`src/rtl/axi4_lite_pkg.sv`:
```
// rtl/axi4_lite_pkg.sv - shared response codes, FSM states and sizing helper for the AXI4-Lite slave
package axi4_lite_pkg;

  typedef enum logic [1:0] {
    OKAY   = 2'b00,
    EXOKAY = 2'b01,
    SLVERR = 2'b10,
    DECERR = 2'b11
  } resp_e;

  typedef enum logic {
    W_COLLECT = 1'b0,
    W_RESP    = 1'b1
  } wstate_e;

  typedef enum logic {
    R_IDLE = 1'b0,
    R_RESP = 1'b1
  } rstate_e;

  // A single register still needs a one-bit index.
  function automatic int idx_width(input int num_regs);
    return (num_regs <= 1) ? 1 : $clog2(num_regs);
  endfunction

endpackage

```
`src/rtl/axi4_lite_addr_decode.sv`:
```
// rtl/axi4_lite_addr_decode.sv - maps a byte address onto a register index, hit flag and read-only flag
module axi4_lite_addr_decode
  import axi4_lite_pkg::*;
#(
  parameter int                        ADDRESS_WIDTH = 32,
  parameter int                        DATA_WIDTH    = 32,
  parameter int                        NUM_REGS      = 16,
  parameter logic [ADDRESS_WIDTH-1:0]  BASE_ADDR     = '0,
  parameter logic [NUM_REGS-1:0]       RO_MASK       = '0
) (
  input  logic [ADDRESS_WIDTH-1:0]          i_addr,
  output logic [idx_width(NUM_REGS)-1:0]    o_index,
  output logic                              o_hit,
  output logic                              o_read_only
);

  localparam int IDX_W = idx_width(NUM_REGS);
  localparam int LSB   = $clog2(DATA_WIDTH / 8);

  logic [ADDRESS_WIDTH-1:0] w_offset;
  logic [ADDRESS_WIDTH-1:0] w_word;

  always_comb begin
    w_offset    = i_addr - BASE_ADDR;
    w_word      = w_offset >> LSB;
    o_hit       = (i_addr >= BASE_ADDR) && (w_word < ADDRESS_WIDTH'(NUM_REGS));
    o_index     = w_word[IDX_W-1:0];
    o_read_only = o_hit && RO_MASK[o_index];
  end

endmodule

```
`src/rtl/axi4_lite_reg_slave.sv`:
```
// rtl/axi4_lite_reg_slave.sv - AXI4-Lite register bank with byte strobes, RO registers and error responses
module axi4_lite_reg_slave
  import axi4_lite_pkg::*;
#(
  parameter int                        DATA_WIDTH    = 32,
  parameter int                        ADDRESS_WIDTH = 32,
  parameter int                        NUM_REGS      = 16,
  parameter logic [ADDRESS_WIDTH-1:0]  BASE_ADDR     = '0,
  parameter logic [NUM_REGS-1:0]       RO_MASK       = '0,
  parameter logic [DATA_WIDTH-1:0]     RESET_VALUE   = '0
) (
  input  logic                           ACLK,
  input  logic                           ARESET,
  input  logic [ADDRESS_WIDTH-1:0]       S_AWADDR,
  input  logic                           S_AWVALID,
  output logic                           S_AWREADY,
  input  logic [DATA_WIDTH-1:0]          S_WDATA,
  input  logic [DATA_WIDTH/8-1:0]        S_WSTRB,
  input  logic                           S_WVALID,
  output logic                           S_WREADY,
  output logic [1:0]                     S_BRESP,
  output logic                           S_BVALID,
  input  logic                           S_BREADY,
  input  logic [ADDRESS_WIDTH-1:0]       S_ARADDR,
  input  logic                           S_ARVALID,
  output logic                           S_ARREADY,
  output logic [DATA_WIDTH-1:0]          S_RDATA,
  output logic [1:0]                     S_RRESP,
  output logic                           S_RVALID,
  input  logic                           S_RREADY,
  output logic [NUM_REGS*DATA_WIDTH-1:0] REG_Q,
  input  logic [NUM_REGS*DATA_WIDTH-1:0] REG_D,
  output logic [NUM_REGS-1:0]            WR_PULSE
);

  localparam int STRB_W = DATA_WIDTH / 8;
  localparam int IDX_W  = idx_width(NUM_REGS);

  logic [NUM_REGS-1:0][DATA_WIDTH-1:0] r_regs;
  logic [NUM_REGS-1:0][DATA_WIDTH-1:0] w_reg_d;

  wstate_e                  r_wstate;
  logic                     r_awready;
  logic                     r_wready;
  logic                     r_bvalid;
  resp_e                    r_bresp;
  logic                     r_aw_have;
  logic                     r_w_have;
  logic [ADDRESS_WIDTH-1:0] r_awaddr;
  logic [DATA_WIDTH-1:0]    r_wdata;
  logic [STRB_W-1:0]        r_wstrb;
  logic [NUM_REGS-1:0]      r_wr_pulse;

  rstate_e                  r_rstate;
  logic                     r_arready;
  logic                     r_rvalid;
  resp_e                    r_rresp;
  logic [DATA_WIDTH-1:0]    r_rdata;

  logic                     w_aw_fire;
  logic                     w_w_fire;
  logic                     w_commit;
  logic [ADDRESS_WIDTH-1:0] w_wr_addr;
  logic [DATA_WIDTH-1:0]    w_wr_data;
  logic [STRB_W-1:0]        w_wr_strb;
  logic [IDX_W-1:0]         w_wr_idx;
  logic                     w_wr_hit;
  logic                     w_wr_ro;
  logic [IDX_W-1:0]         w_rd_idx;
  logic                     w_rd_hit;
  logic                     w_rd_ro;

  assign w_aw_fire = S_AWVALID && r_awready;
  assign w_w_fire  = S_WVALID && r_wready;
  // Whichever half arrives second is taken straight from the bus so the commit lands on its edge.
  assign w_wr_addr = r_aw_have ? r_awaddr : S_AWADDR;
  assign w_wr_data = r_w_have ? r_wdata : S_WDATA;
  assign w_wr_strb = r_w_have ? r_wstrb : S_WSTRB;
  assign w_commit  = (r_wstate == W_COLLECT) && (r_aw_have || w_aw_fire) && (r_w_have || w_w_fire);
  assign w_reg_d   = REG_D;

  axi4_lite_addr_decode #(
    .ADDRESS_WIDTH (ADDRESS_WIDTH),
    .DATA_WIDTH    (DATA_WIDTH),
    .NUM_REGS      (NUM_REGS),
    .BASE_ADDR     (BASE_ADDR),
    .RO_MASK       (RO_MASK)
  ) u_aw_decode (
    .i_addr      (w_wr_addr),
    .o_index     (w_wr_idx),
    .o_hit       (w_wr_hit),
    .o_read_only (w_wr_ro)
  );

  axi4_lite_addr_decode #(
    .ADDRESS_WIDTH (ADDRESS_WIDTH),
    .DATA_WIDTH    (DATA_WIDTH),
    .NUM_REGS      (NUM_REGS),
    .BASE_ADDR     (BASE_ADDR),
    .RO_MASK       (RO_MASK)
  ) u_ar_decode (
    .i_addr      (S_ARADDR),
    .o_index     (w_rd_idx),
    .o_hit       (w_rd_hit),
    .o_read_only (w_rd_ro)
  );

  always_ff @(posedge ACLK) begin
    r_wr_pulse <= '0;
    if (ARESET) begin
      r_wstate  <= W_COLLECT;
      r_awready <= 1'b0;
      r_wready  <= 1'b0;
      r_bvalid  <= 1'b0;
      r_bresp   <= OKAY;
      r_aw_have <= 1'b0;
      r_w_have  <= 1'b0;
      r_regs    <= {NUM_REGS{RESET_VALUE}};
    end else begin
      case (r_wstate)
        W_COLLECT: begin
          if (w_aw_fire) begin
            r_aw_have <= 1'b1;
            r_awaddr  <= S_AWADDR;
          end
          if (w_w_fire) begin
            r_w_have <= 1'b1;
            r_wdata  <= S_WDATA;
            r_wstrb  <= S_WSTRB;
          end
          if (w_commit) begin
            if (!w_wr_hit) begin
              r_bresp <= DECERR;
            end else if (w_wr_ro) begin
              r_bresp <= SLVERR;
            end else begin
              r_bresp <= OKAY;
              for (int b = 0; b < STRB_W; b++) begin
                if (w_wr_strb[b]) r_regs[w_wr_idx][b*8 +: 8] <= w_wr_data[b*8 +: 8];
              end
              r_wr_pulse[w_wr_idx] <= |w_wr_strb;
            end
            r_wstate  <= W_RESP;
            r_bvalid  <= 1'b1;
            r_awready <= 1'b0;
            r_wready  <= 1'b0;
            r_aw_have <= 1'b0;
            r_w_have  <= 1'b0;
          end else begin
            r_awready <= !(r_aw_have || w_aw_fire);
            r_wready  <= !(r_w_have || w_w_fire);
          end
        end
        W_RESP: begin
          if (S_BREADY) begin
            r_wstate  <= W_COLLECT;
            r_bvalid  <= 1'b0;
            r_awready <= 1'b1;
            r_wready  <= 1'b1;
          end
        end
        default: r_wstate <= W_COLLECT;
      endcase
    end
  end

  // Reads see r_regs before any same-edge commit, so they return the pre-write value.
  always_ff @(posedge ACLK) begin
    if (ARESET) begin
      r_rstate  <= R_IDLE;
      r_arready <= 1'b0;
      r_rvalid  <= 1'b0;
      r_rresp   <= OKAY;
      r_rdata   <= '0;
    end else begin
      case (r_rstate)
        R_IDLE: begin
          r_arready <= 1'b1;
          if (S_ARVALID && r_arready) begin
            r_rstate  <= R_RESP;
            r_arready <= 1'b0;
            r_rvalid  <= 1'b1;
            if (!w_rd_hit) begin
              r_rresp <= DECERR;
              r_rdata <= '0;
            end else if (w_rd_ro) begin
              r_rresp <= OKAY;
              r_rdata <= w_reg_d[w_rd_idx];
            end else begin
              r_rresp <= OKAY;
              r_rdata <= r_regs[w_rd_idx];
            end
          end
        end
        R_RESP: begin
          if (S_RREADY) begin
            r_rstate  <= R_IDLE;
            r_rvalid  <= 1'b0;
            r_arready <= 1'b1;
          end
        end
        default: r_rstate <= R_IDLE;
      endcase
    end
  end

  assign S_AWREADY = r_awready;
  assign S_WREADY  = r_wready;
  assign S_BVALID  = r_bvalid;
  assign S_BRESP   = r_bresp;
  assign S_ARREADY = r_arready;
  assign S_RVALID  = r_rvalid;
  assign S_RRESP   = r_rresp;
  assign S_RDATA   = r_rdata;
  assign REG_Q     = r_regs;
  assign WR_PULSE  = r_wr_pulse;

endmodule

```
`config.mk`:
```
export PLATFORM = ihp-sg13g2
export DESIGN_NAME = axi4_lite_reg_slave
export DESIGN_NICKNAME = d
export VERILOG_FILES = /design/src/rtl/axi4_lite_pkg.sv /design/src/rtl/axi4_lite_addr_decode.sv /design/src/rtl/axi4_lite_reg_slave.sv
export SDC_FILE = /design/constraint.sdc
export NUM_CORES = 1
export LEC_CHECK = 0
export ABC_CLOCK_PERIOD_IN_PS = 2800
export BUFFER_PORTS_ARGS = -buffer_cell sg13g2_buf_2
export CAP_MARGIN = 15
export CORE_MARGIN = 20
export CORE_UTILIZATION = 55
export DETAILED_ROUTE_END_ITERATION = 6
export GPL_TIMING_DRIVEN = 0
export PLACE_DENSITY = 0.83
export SYNTH_ARGS = -nofsm -noshare
export SYNTH_HDL_FRONTEND = slang
export SYNTH_HIERARCHICAL = 1
export SYNTH_SLANG_ARGS = --single-unit
```
`constraint.sdc`:
```
create_clock -name ACLK -period 2.8 [get_ports ACLK]
set_clock_uncertainty 0.05 [all_clocks]
set_input_delay 0.28 -clock ACLK [delete_from_list [all_inputs] [get_ports ACLK]]
set_output_delay 0.28 -clock ACLK [all_outputs]
set_load 0.005 [all_outputs]
```
Word-level counts from Yosys, hierarchy flattened
Memory sizes are Yosys's and may differ from the RTL's.
Cells that the tools add are included.
{ "word_totals": {"mem_count": 2, "elab_cells": 146, "romBits": 32, "input_bits": 619, "output_inout_bits": 569, "ff_bits": 641} }
{ "classes": {"n_bitwise": 7, "reduce_logical": 25, "order_cmp": 5, "n_eq_ne": 4, "mux": 71} }
{ "memory_table": {"columns": ["memory", "depth", "word_bits", "read_ports", "rd_ports_with_merged_regs", "wr", "line_no", "source"], "rows": [
  ["(no name shown)", 16, 1, 1, 0, 0, "axi4_lite_addr_decode.sv:28", "o_read_only = o_hit && RO_MASK[o_index];"],
  ["(no name shown)", 16, 1, 1, 0, 0, "axi4_lite_addr_decode.sv:28", null]
]} }
{ "op_table": {"columns": ["op", "count"], "rows": [
  ["$mux 512", 19],
  ["$bwmux 512", 4],
  ["$demux 32 s4", 4],
  ["$bmux 32 s4", 2],
  ["$mux 32", 7],
  ["$lt 30x5->1 const B", 2],
  ["$mux 24", 1],
  ["$mux 1", 20],
  ["$and 16x16->16", 1],
  ["$mux 16", 1],
  ["$pmux 1 s2", 7],
  ["$reduce_and 2->1", 6],
  ["$lt 4x5->1 const B", 2],
  ["$logic_and 1x1->1", 8],
  ["$mux 8", 1],
  ["$ne 2x2->1 const B", 4],
  ["$mux 2", 3],
  ["$not 1->1", 6],
  ["$reduce_and 3->1", 2],
  ["$reduce_or 5->1", 1],
  ["$demux 1 s4", 1],
  ["$ge 4x1->1 const B", 1],
  ["$mux 4", 1],
  ["$reduce_and 4->1", 1],
  ["4 further kinds", 7]
]} }

Longest topological paths before layout
Gate-level depths: netlist (run 1).
{ "depth": {"ltp_word": 28, "ltp_mapped": 14, "mapped_depth_nobuf": 8} }

Cells and area by module
Netlist (run 1), hierarchy kept.
{ "modules_own_cells": {"columns": ["module", "cells_per_inst", "instances", "area_per_inst_um2", "seq_area_each_um2"], "rows": [
  ["axi4_lite_reg_slave", 3608, 1, 72582.1, 31352.8],
  ["axi4_lite_addr_decode", 16, 2, 176.0, 0.0]
]} }

Least setup slack after synthesis (run 1)
OpenSTA, ideal clock, no wires.
{ "synth_path": {"path_type": "reg2reg", "startpoint": "reg r_aw_have", "endpoint": "reg r_regs, in the netlist REG_Q[248]", "required_time_ps": 2618, "synth_period_minus_slack_ps": 1948, "path_stages_with_launch": 15, "setup_time_ps": 132, "slack_ps": 852, "arrival_ps": 1766, "n_path_buf": 6, "path_cell_list": "dfrbpq_1 -> buf_8 -> buf_1 -> mux2_1 -> nor4_2 -> nand4_1 -> nor2_1 -> nor2b_1 -> buf_2 -> buf_4 -> buf_2 -> and4_1 -> buf_8 -> nor2_1 -> nor3_1"} }
{ "synth_between": {"word_cells_on_any_way": 41, "classes_between": "order compare: 3; mux: 30; bitwise: 1; reduce/logical: 6; memory: 1"} }
{ "synth_lines": {"columns": ["element", "line_no", "source"], "rows": [
  ["from (decl)", "axi4_lite_reg_slave.sv:47", "logic r_aw_have;"],
  ["from (signal assigned)", "axi4_lite_reg_slave.sv:116", "r_aw_have <= 1'b0;"],
  ["from (signal assigned)", "axi4_lite_reg_slave.sv:123", "r_aw_have <= 1'b1;"],
  ["from (signal assigned)", "axi4_lite_reg_slave.sv:147", "r_aw_have <= 1'b0;"],
  ["$mux 32 (*)", "axi4_lite_reg_slave.sv:76", "assign w_wr_addr = r_aw_have ? r_awaddr : S_AWADDR;"],
  ["named net w_wr_addr[26]", "axi4_lite_reg_slave.sv:63", "logic [ADDRESS_WIDTH-1:0] w_wr_addr;"],
  ["$lt 30x5->1 (*)", "axi4_lite_addr_decode.sv:26", "o_hit = (i_addr >= BASE_ADDR) && (w_word < ADDRESS_WIDTH'(NUM_REGS));"],
  ["named net w_wr_hit", "axi4_lite_reg_slave.sv:67", "logic w_wr_hit;"],
  ["$logic_and 1x1->1", "axi4_lite_addr_decode.sv:28", null],
  ["$not 1->1 (no line)", null, null],
  ["$reduce_and 4->1 (no line) (*)", null, null],
  ["to (signal assigned)", "axi4_lite_reg_slave.sv:118", "r_regs <= {NUM_REGS{RESET_VALUE}};"],
  ["to (signal, indexed assignment)", "axi4_lite_reg_slave.sv:139", "if (w_wr_strb[b]) r_regs[w_wr_idx][b*8 +: 8] <= w_wr_data[b*8 +: 8];"],
  ["to (decl)", "axi4_lite_reg_slave.sv:39", "logic [NUM_REGS-1:0][DATA_WIDTH-1:0] r_regs;"]
]} }
The timed path passes the listed nets; every way through them passes the cells marked *. The select of a mux whose other input is x is not followed.
A chain may end at the register's enable or synchronous reset.

Worst setup path after layout (run 1)
{ "layout_path": {"startpoint": "in S_ARADDR[4]", "endpoint": "reg r_rdata[15] (netlist: S_RDATA[15])"} }
{ "layout_between": {"elab_chain_len": 5, "word_cells_on_any_way": 10, "classes_between": "order compare: 1; mux: 7; reduce/logical: 1; memory: 1"} }
{ "layout_rtl": {"columns": ["element", "line_no", "source"], "rows": [
  ["from (decl)", "axi4_lite_reg_slave.sv:24", "input logic [ADDRESS_WIDTH-1:0] S_ARADDR,"],
  ["branches (longest 4 deep; another with $lt 30x5->1)", null, null],
  ["$mux 32 (*)", "axi4_lite_reg_slave.sv:183", "if (!w_rd_hit) begin"],
  ["to (signal assigned)", "axi4_lite_reg_slave.sv:188", "r_rdata <= w_reg_d[w_rd_idx];"],
  ["to (signal assigned)", "axi4_lite_reg_slave.sv:191", "r_rdata <= r_regs[w_rd_idx];"],
  ["to (decl)", "axi4_lite_reg_slave.sv:58", "logic [DATA_WIDTH-1:0] r_rdata;"]
]} }
Every way passes the cells marked *. The select of a mux whose other input is x is not followed.

==> impl_metrics.env, run 1 <==
export IMPL_fmax_mhz=332
export IMPL_irDropWorstVdd_mv=10.4
export IMPL_insertion_delay_ns=0.36
export IMPL_r2r_start="r_aw_have"
export IMPL_gp_congestion=0.732
export IMPL_path_class="in -> reg"
export IMPL_grt_pass1_wl_mm=456
export IMPL_start_util=0.558
export IMPL_path_max_fanout=8
export IMPL_r2r_slack_ns=0.01
export IMPL_final_setup_viol_count=9
export IMPL_fin_crit_sh=1.08
export IMPL_hold_viol=0
export IMPL_numCtsBuffers=97
export IMPL_grt_antenna_before_repair=10
export IMPL_cp_arrival_ns=3.19
export IMPL_antenna_left=0
export IMPL_hp_start="S_WDATA[30]"
export IMPL_routed_wl_metal4_mm=57.1
export IMPL_power_density_nw_per_um2=251
export IMPL_status="finished with violations"
export IMPL_dr_wl_metal3_mm=156
export IMPL_grt_pass1_vias=38446
export IMPL_min_period_ns=3.02
export IMPL_yosysWarnings=5
export IMPL_required_ns=2.98
export IMPL_route_detailed_drc=0
export IMPL_avgViaCountPerCell=7.41
export IMPL_path_depth=11
export IMPL_end_kind="flop"
export IMPL_port_buffers=1178
export IMPL_ctsRootBufferMaster="buf_16"
export IMPL_max_stage_delay_ns=0.58
export IMPL_syn_area_um2=72800
export IMPL_metal2Wirelength_mm=143
export IMPL_wirelength_mm=364
export IMPL_violations="max-fanout violations, negative setup slack"
export IMPL_crit_path_cell_trace="buf_1 > buf_8 > buf_8 > buf_8 > buf_1 > buf_4 > buf_1 > mux4_1 > o21ai_1 > a221oi_1 > a21o_1"
export IMPL_regToRegEndpoint="WR_PULSE[4]"
export IMPL_drv_fanout=1
export IMPL_syn_to_final_growth_pct=30.9
export IMPL_crit_path_start_kind="input port"
export IMPL_tritoncts="built"
export IMPL_gr_total_overflow=0
export IMPL_worst_slack_ns=-0.216
export IMPL_dp_hpwl_mm=304
export IMPL_pin_count=1188
export IMPL_drv_slew=0
export IMPL_die_h_um=404
export IMPL_place_ws_ns=-1.12
export IMPL_die_area_um2=163000
export IMPL_clk_pin_slew_ns=0.03
export IMPL_cts_sinks=638
export IMPL_p_leak_nw=2940
export IMPL_post_drt_wl_per_cell_um=62.3
export IMPL_grtUsageTotal=0.276
export IMPL_rr_worst_depth=16
export IMPL_rows=95
export IMPL_drv_cap=0
export IMPL_avgSynthCellArea_um2=20.0
export IMPL_first_pass_iters=5
export IMPL_via_count=43298
export IMPL_final_nets=6457
export IMPL_critPathBufInv=7
export IMPL_slowest_stage="a221oi_1"
export IMPL_fp_dieW_um=404
export IMPL_h_tree_depth=4
export IMPL_tap_cells=0
export IMPL_hold_end="r_wdata[30]"
export IMPL_worst_slew_pin_slew_ns=0.950
export IMPL_worstHoldPathType="in -> reg"
export IMPL_crit_family="buffers and inverters"
export IMPL_drive_gt1_frac=0.413
export IMPL_syn_inst=3634
export IMPL_holdPathStages=2
export IMPL_grt_max_degree=17
export IMPL_clockBufferDepth=3
export IMPL_drtIter0Drc=6306
export IMPL_hold_ws_ns=0.0932
export IMPL_core_area_um2=130000
export IMPL_max_slew_margin=0.621
==> flip-flops by register name, summed over array words and instances, names as in the netlist <==
register and flops:
S_WREADY 1, r_awaddr 30, r_aw_have 1, r_wdata 32, S_RVALID 1, r_wstrb 4
S_RRESP 1, S_RDATA 32, S_BRESP 2, r_w_have 1, S_AWREADY 1, r_rstate 1
S_ARREADY 1, r_wstate 1, REG_Q 512, WR_PULSE 16, S_BVALID 1
==> where the power goes <==
part           switching (mW)  total, mW  internal [mW]
clock network            2.99       8.03           5.04
logic                    1.79       3.06           1.27
registers               0.111       12.8           12.7
total                    4.89       23.9           19.0
==> cells in the final DEF, fill, tap and decap left out, drive strengths merged, types with 63 or more instances in the layout <==
master and n:
mux4 259, dfrbpq 638, nor3 548, and4 65, nand2 63, nor2 1052, nand4 74, mux2 198
tiehi 638, buf 1980
==> worst max-delay path by stage <==
stage                      startpoint           to
final                     S_ARADDR[4]  S_RDATA[15]
after floorplan             r_aw_have   REG_Q[248]
after global routing        r_aw_have  WR_PULSE[4]
after CTS                 S_ARADDR[4]  S_RDATA[29]
after global placement      r_aw_have  WR_PULSE[2]
after detailed placement  S_ARADDR[3]  S_RDATA[15]
==> layout make-up <==
type	instances	area [um2]
Buffer	462	6510
Tie cell	640	4640
Inverter	16	92.5
Multi-Input combinational cell	2515	35000
Timing Repair Buffer	1468	13300
Clock buffer	97	4400
Fill cell	5692	35200
Clock inverter	1	7.26
Antenna cell	5	27.2
Sequential cell	638	31300
==> layer usage <==
| layer | GRT usage | up-vias | part of all wire |
|---|---|---|---|
| Metal1 | - | 17373 | - |
| Metal2 | 0.585 | 20955 | 0.39 |
| Metal3 | 0.433 | 4460 | 0.43 |
| Metal4 | 0.0947 | 510 | 0.16 |
| Metal5 | 0.0129 | - | 0.022 |
==> through the flow <==
stage	TNS [ns]	power (mW)	cells	cell area (um2)	utilization
after floorplan	0	14.4	4271	77400	-
after global placement	-1.49	15.5	5449	88100	0.675
after detailed placement	-131.96	15.7	5689	89800	0.688
after CTS	0	23.5	5790	94400	0.723
after global routing	-0.0131	24.1	5842	95200	0.730
final	-1.01	23.9	5842	95200	0.730
==> repair_timing <==
action / CTS / global route
setup buffers: 2 / 1
hold endpoints to repair: 1 / 46
hold buffers: 1 / 46
endpoints found under the setup margin: 480 / 348
pin swaps: 4 / 4
resized for setup: 37 / 12
Note: power is estimated with default switching activity, not from simulation.
==> run 2: changes to the inputs <==
CORE_MARGIN = 22   (was 20)
==> run 2 against run 1 <==
Net effect: the run still ends with max-fanout violations, negative setup slack unresolved; clock power hardly changed; worst setup slack improved by 0.18 ns; via count shrank 0.89%; die area up 2.0%; count of clock-buffer cells in the layout unchanged; register-to-register slack about the same; utilization decreased by 1.3 points; first-iteration DRC count is 1.2% lower; routed wire length shrank 0.97%; fmax rose by 6.5%; cell area is 0.79% lower; sequential power barely moved.
==> impl_metrics.env, run 2 (same netlist as run 1, synthesis figures left out) <==
export IMPL_violations="max-fanout violations, negative setup slack"
export IMPL_path_max_fanout=8
export IMPL_metal2Wirelength_mm=144
export IMPL_grt_max_degree=17
export IMPL_path_class="in -> reg"
export IMPL_routed_wl_metal4_mm=57.1
export IMPL_final_nets=6410
export IMPL_clk_pin_slew_ns=0.03
export IMPL_drv_fanout=2
export IMPL_min_period_ns=2.83
export IMPL_core_area_um2=132000
export IMPL_end_kind="flop"
export IMPL_first_pass_iters=5
export IMPL_power_total_mw=23.9
export IMPL_clockBufferDepth=3
export IMPL_grt_antenna_before_repair=13
export IMPL_post_drt_wl_per_cell_um=62.1
export IMPL_grtUsageTotal=0.270
export IMPL_p_leak_nw=3040
export IMPL_port_buffers=1178
export IMPL_insertion_delay_ns=0.35
export IMPL_dp_hpwl_mm=303
export IMPL_worst_slew_pin_slew_ns=0.930
export IMPL_grt_pass1_vias=38385
export IMPL_cp_arrival_ns=3.02
export IMPL_hold_viol=0
export IMPL_drive_gt1_frac=0.416
export IMPL_power_density_nw_per_um2=253
export IMPL_irDropWorstVdd_mv=11.1
export IMPL_pin_count=1188
export IMPL_tap_cells=0
export IMPL_layout_common_cells="1330 x buf_2, 698 x nor2_1, 638 x dfrbpq_1, 638 x tiehi, 361 x nor3_2"
export IMPL_die_area_um2=166000
export IMPL_start_util=0.552
export IMPL_wirelength_mm=360
export IMPL_via_count=42912
export IMPL_fp_dieW_um=408
export IMPL_worst_slack_ns=-0.0317
export IMPL_route_detailed_drc=0
export IMPL_drv_slew=0
export IMPL_required_ns=2.98
export IMPL_final_setup_viol_count=5
export IMPL_gp_congestion=0.710
export IMPL_rows=96
export IMPL_antenna_left=0
export IMPL_syn_to_final_growth_pct=29.8
export IMPL_fmax_mhz=353
export IMPL_ctsRootBufferMaster="buf_16"
export IMPL_final_util=0.717
export IMPL_h_tree_depth=4
export IMPL_avgViaCountPerCell=7.40
export IMPL_fin_crit_sh=1.01
export IMPL_final_common_cell="buf_2"
export IMPL_crit_path_start_kind="input port"
export IMPL_die_h_um=408
export IMPL_cts_sinks=638
export IMPL_grt_pass1_wl_mm=452
export IMPL_dr_wl_metal3_mm=152
export IMPL_worstHoldPathType="in -> reg"
export IMPL_gr_total_overflow=0
export IMPL_status="finished with violations"
export IMPL_max_slew_margin=0.629
export IMPL_tritoncts="built"
export IMPL_drtIter0Drc=6232
export IMPL_drv_cap=0
export IMPL_numCtsBuffers=97
export IMPL_largest_reg_flops=512
[run 2: changes by cell type in the layout (fill, tap and decap cells not counted), sizes merged]
cell | before | now
dlygate4sd3 | 47 | 2
antennanp | 5 | 11
buf | 1980 | 1978
[run 2: power breakdown]
part	total, mW	switching, mW	internal [mW]
registers	12.8	0.107	12.7
logic	2.98	1.75	1.23
clock network	8.06	3.02	5.04
[run 2: critical path: stages]
cell and delay, ns:
buf_1 0.07, buf_8 0.09, buf_8 0.08, buf_8 0.09, buf_1 0.69, buf_4 0.37, buf_1 0.44, mux4_1 0.27
o21ai_1 0.29, a221oi_1 0.17, a21o_1 0.14
[run 2: through the flow]
stage          hold slack, ns  setup TNS (ns)  setup slack, ns  instances  area (um2)
5_1_grt               0.00843        -0.00346         -0.00173       5799       94500
3_3_place_gp            0.221               0           0.0950       5449       88100
3_5_place_dp            0.227         -145.10           -0.891       5689       89800
4_1_cts               0.00295               0          0.00304       5788       94300
6_report               0.0871         -0.0709          -0.0317       5801       94500
2_1_floorplan           0.218               0            0.855       4271       77400
[run 2: final timing paths]
check                      end         start  slack [ns]  depth (start not counted)
setup / recovery    S_RDATA[2]   S_ARADDR[4]       -0.03                         11
hold / removal    r_awaddr[29]  S_AWADDR[29]        0.09                          2
setup reg to reg     REG_Q[71]     r_aw_have           0                         15
hold reg to reg    S_RDATA[30]   S_RDATA[30]        0.24                          2
[run 2: final cells by class]
cell class | instances | area, um2
timing repair buffer | 1421 | 12600
tie | 640 | 4640
sequential | 638 | 31300
buffer | 462 | 6490
antenna | 11 | 59.9
clock inverter | 1 | 7.26
inverter | 16 | 92.5
clock buffer | 97 | 4400
fill | 5906 | 37400
multi-input combinational | 2515 | 34900
[run 2: repair_timing]
item	CTS	global route
pin swaps	2	3
endpoints found under the setup margin	500	436
endpoints found under the hold margin	1	1
setup buffers	0	1
hold buffers	1	1
resized for setup	29	15
[run 2: metal layers]
metal,vias to the layer above,global-route usage,share of wire
Metal3,4401,0.413,0.42
Metal1,17249,-,-
Metal5,-,0.0129,0.021
Metal4,486,0.0950,0.16
Metal2,20776,0.585,0.40
==> run 3: changes to the inputs <==
ABC_CLOCK_PERIOD_IN_PS = 2900   (was 2800)
clock period = 2.9 ns   (was 2.8 ns; I/O delays follow)
==> run 3 against run 2 <==
Net effect: the run still ends with max-fanout violations, negative setup slack unresolved; cell count is essentially flat; non-clock buffer count shrank 2; combinational power shrank 4%; first-iteration DRC count shrank 1.0%; sequential power shrank 3%; clock power shrank 3.5%; register-to-register slack gained 0.04 ns; cell area is essentially flat; critical path type unchanged; critical endpoint is now S_RDATA[20]; largest cell class unchanged.
==> impl_metrics.env, run 3 (same netlist as run 1, synthesis figures left out) <==
export IMPL_status="finished with violations"
export IMPL_violations="max-fanout violations, negative setup slack"
export IMPL_metal2_usage=0.586
export IMPL_hold_ws_ns=0.0862
export IMPL_path_class="in -> reg"
export IMPL_grtUsagemetal3=0.413
export IMPL_via_count=42879
export IMPL_h_tree_depth=4
export IMPL_pwr_share_seq=0.537
export IMPL_fin_crit_sh=1.05
export IMPL_drtIter0Drc=6167
export IMPL_grt_pass1_wl_mm=452
export IMPL_max_slew_margin=0.642
export IMPL_start_util=0.552
export IMPL_power_frac_comb=0.125
export IMPL_wirelength_mm=360
export IMPL_worst_slew_pin_slew_ns=0.897
export IMPL_drv_slew=0
export IMPL_rsz0062_at_grt="no"
export IMPL_die_area_um2=166000
export IMPL_path_max_fanout=8
export IMPL_crit_path_start_kind="input port"
export IMPL_grtUsageTotal=0.270
export IMPL_tritoncts="built"
export IMPL_gr_total_overflow=0
export IMPL_fp_dieW_um=408
export IMPL_die_h_um=408
export IMPL_first_pass_iters=6
export IMPL_rows=96
export IMPL_hp_start="S_WDATA[12]"
export IMPL_regToRegEndpoint="REG_Q[480]"
export IMPL_numCtsBuffers=97
export IMPL_fillers=5908
export IMPL_rr_worst_depth=15
export IMPL_grt_busiest_layer="Metal2"
export IMPL_fmax_mhz=327
export IMPL_min_period_ns=3.06
export IMPL_holdPathStages=2
export IMPL_final_setup_viol_count=4
export IMPL_metal4_usage=0.0948
export IMPL_p_leak_nw=3040
export IMPL_worst_slack_ns=-0.159
export IMPL_avgViaCountPerCell=7.39
export IMPL_port_buffers=1178
export IMPL_cts_setup_buffers=0
export IMPL_r2r_start="r_aw_have"
export IMPL_grt_max_degree=17
export IMPL_worstHoldPathType="in -> reg"
export IMPL_placed_area_um2=89800
export IMPL_final_common_cell="buf_2"
export IMPL_largest_reg_flops=512
export IMPL_drv_cap=0
export IMPL_power_density_nw_per_um2=244
export IMPL_required_ns=3.09
export IMPL_tap_cells=0
export IMPL_end_kind="flop"
export IMPL_pin_count=1188
export IMPL_net_switching_power_mw=4.70
export IMPL_drv_fanout=1
export IMPL_clk_pin_slew_ns=0.03
export IMPL_p_int_mw=18.3
export IMPL_irDropWorstVdd_mv=10.7
export IMPL_antenna_left=0
export IMPL_route_detailed_drc=0
export IMPL_final_nets=6408
export IMPL_post_drt_wl_per_cell_um=62.1
export IMPL_r2r_slack_ns=0.04
export IMPL_gp_congestion=0.710
export IMPL_layout_common_cells="1322 x buf_2, 698 x nor2_1, 638 x dfrbpq_1, 638 x tiehi, 361 x nor3_2"
export IMPL_insertion_delay_ns=0.35
export IMPL_final_area_um2=94400
export IMPL_core_area_um2=132000
export IMPL_cts_sinks=638
export IMPL_hold_end="r_wdata[12]"
export IMPL_grt_pass1_vias=38371
export IMPL_drive_gt1_frac=0.415
export IMPL_fin_tns_setup_ns=-0.249
export IMPL_dp_hpwl_mm=303
export IMPL_grt_antenna_before_repair=13
export IMPL_syn_to_final_growth_pct=29.8
export IMPL_clockBufferDepth=3
export IMPL_netSwitchingFraction=0.204
export IMPL_clkPwrFrac=0.338
export IMPL_cp_arrival_ns=3.25
export IMPL_ctsRootBufferMaster="buf_16"
export IMPL_hold_viol=0
[run 3: worst max path at each step]
| stage | to | slack [ns] | startpoint |
|---|---|---|---|
| after floorplan | REG_Q[248] | 0.96 | r_aw_have |
| after detailed placement | S_RDATA[16] | -0.80 | S_ARADDR[3] |
| after CTS | REG_Q[258] | 0.003 | r_aw_have |
| final | S_RDATA[20] | -0.16 | S_ARADDR[3] |
| after global placement | REG_Q[270] | 0.19 | r_aw_have |
| after global routing | S_RDATA[30] | 0.006 | S_ARADDR[3] |
[run 3: final cells by class]
class | instances | area, um2 | area share
Multi-Input combinational cell | 2515 | 34900 | 0.370
Sequential cell | 638 | 31300 | 0.331
Timing Repair Buffer | 1419 | 12500 | 0.133
Buffer | 462 | 6490 | 0.0688
Tie cell | 640 | 4640 | 0.0492
Clock buffer | 97 | 4400 | 0.0466
Inverter | 16 | 92.5 | 0.000980
Antenna cell | 12 | 65.3 | 0.000692
Clock inverter | 1 | 7.26 | 0.0000769
[run 3: per-layer routing]
metal / routed length, um / vias to the layer above
Metal1: - / 17259
Metal2: 142000 / 20769
Metal3: 152000 / 4423
Metal4: 58300 / 428
Metal5: 7790 / -
[run 3: what timing repair did]
| item | 4_1_cts | 5_1_grt |
|---|---|---|
| hold endpoints to repair | 1 | 0 |
| pin swaps | 2 | 1 |
| hold buffers | 1 | 0 |
| resized for setup | 20 | 16 |
| setup endpoints to repair | 455 | 406 |
[run 3: stage by stage]
stage	setup WS (ns)	util	power, mW	std cells
CTS	0.00287	0.715	22.7	5788
floorplan	0.955	-	13.9	4271
finish	-0.159	0.716	23.0	5800
global route	0.00559	0.716	23.2	5797
detailed placement	-0.801	0.681	15.2	5689
global placement	0.195	0.668	14.9	5449
[run 3: power by group through the flow]
stage	sequential [mW]	clock, mW	combinational (mW)
2_1_floorplan	12.4	0	1.46
3_3_place_gp	12.5	0	2.45
3_5_place_dp	12.5	0	2.69
4_1_cts	12.4	7.59	2.71
5_1_grt	12.4	7.91	2.90
6_report	12.4	7.78	2.87
[run 3: worst max-delay path: stages]
cell      delay (ns)
buf_1           0.08
buf_8           0.10
buf_1           0.34
buf_4           0.23
buf_1           0.39
buf_4           0.26
buf_2           0.31
buf_4           0.22
buf_2           0.30
o21ai_1         0.30
a221oi_1        0.30
a21o_1          0.13
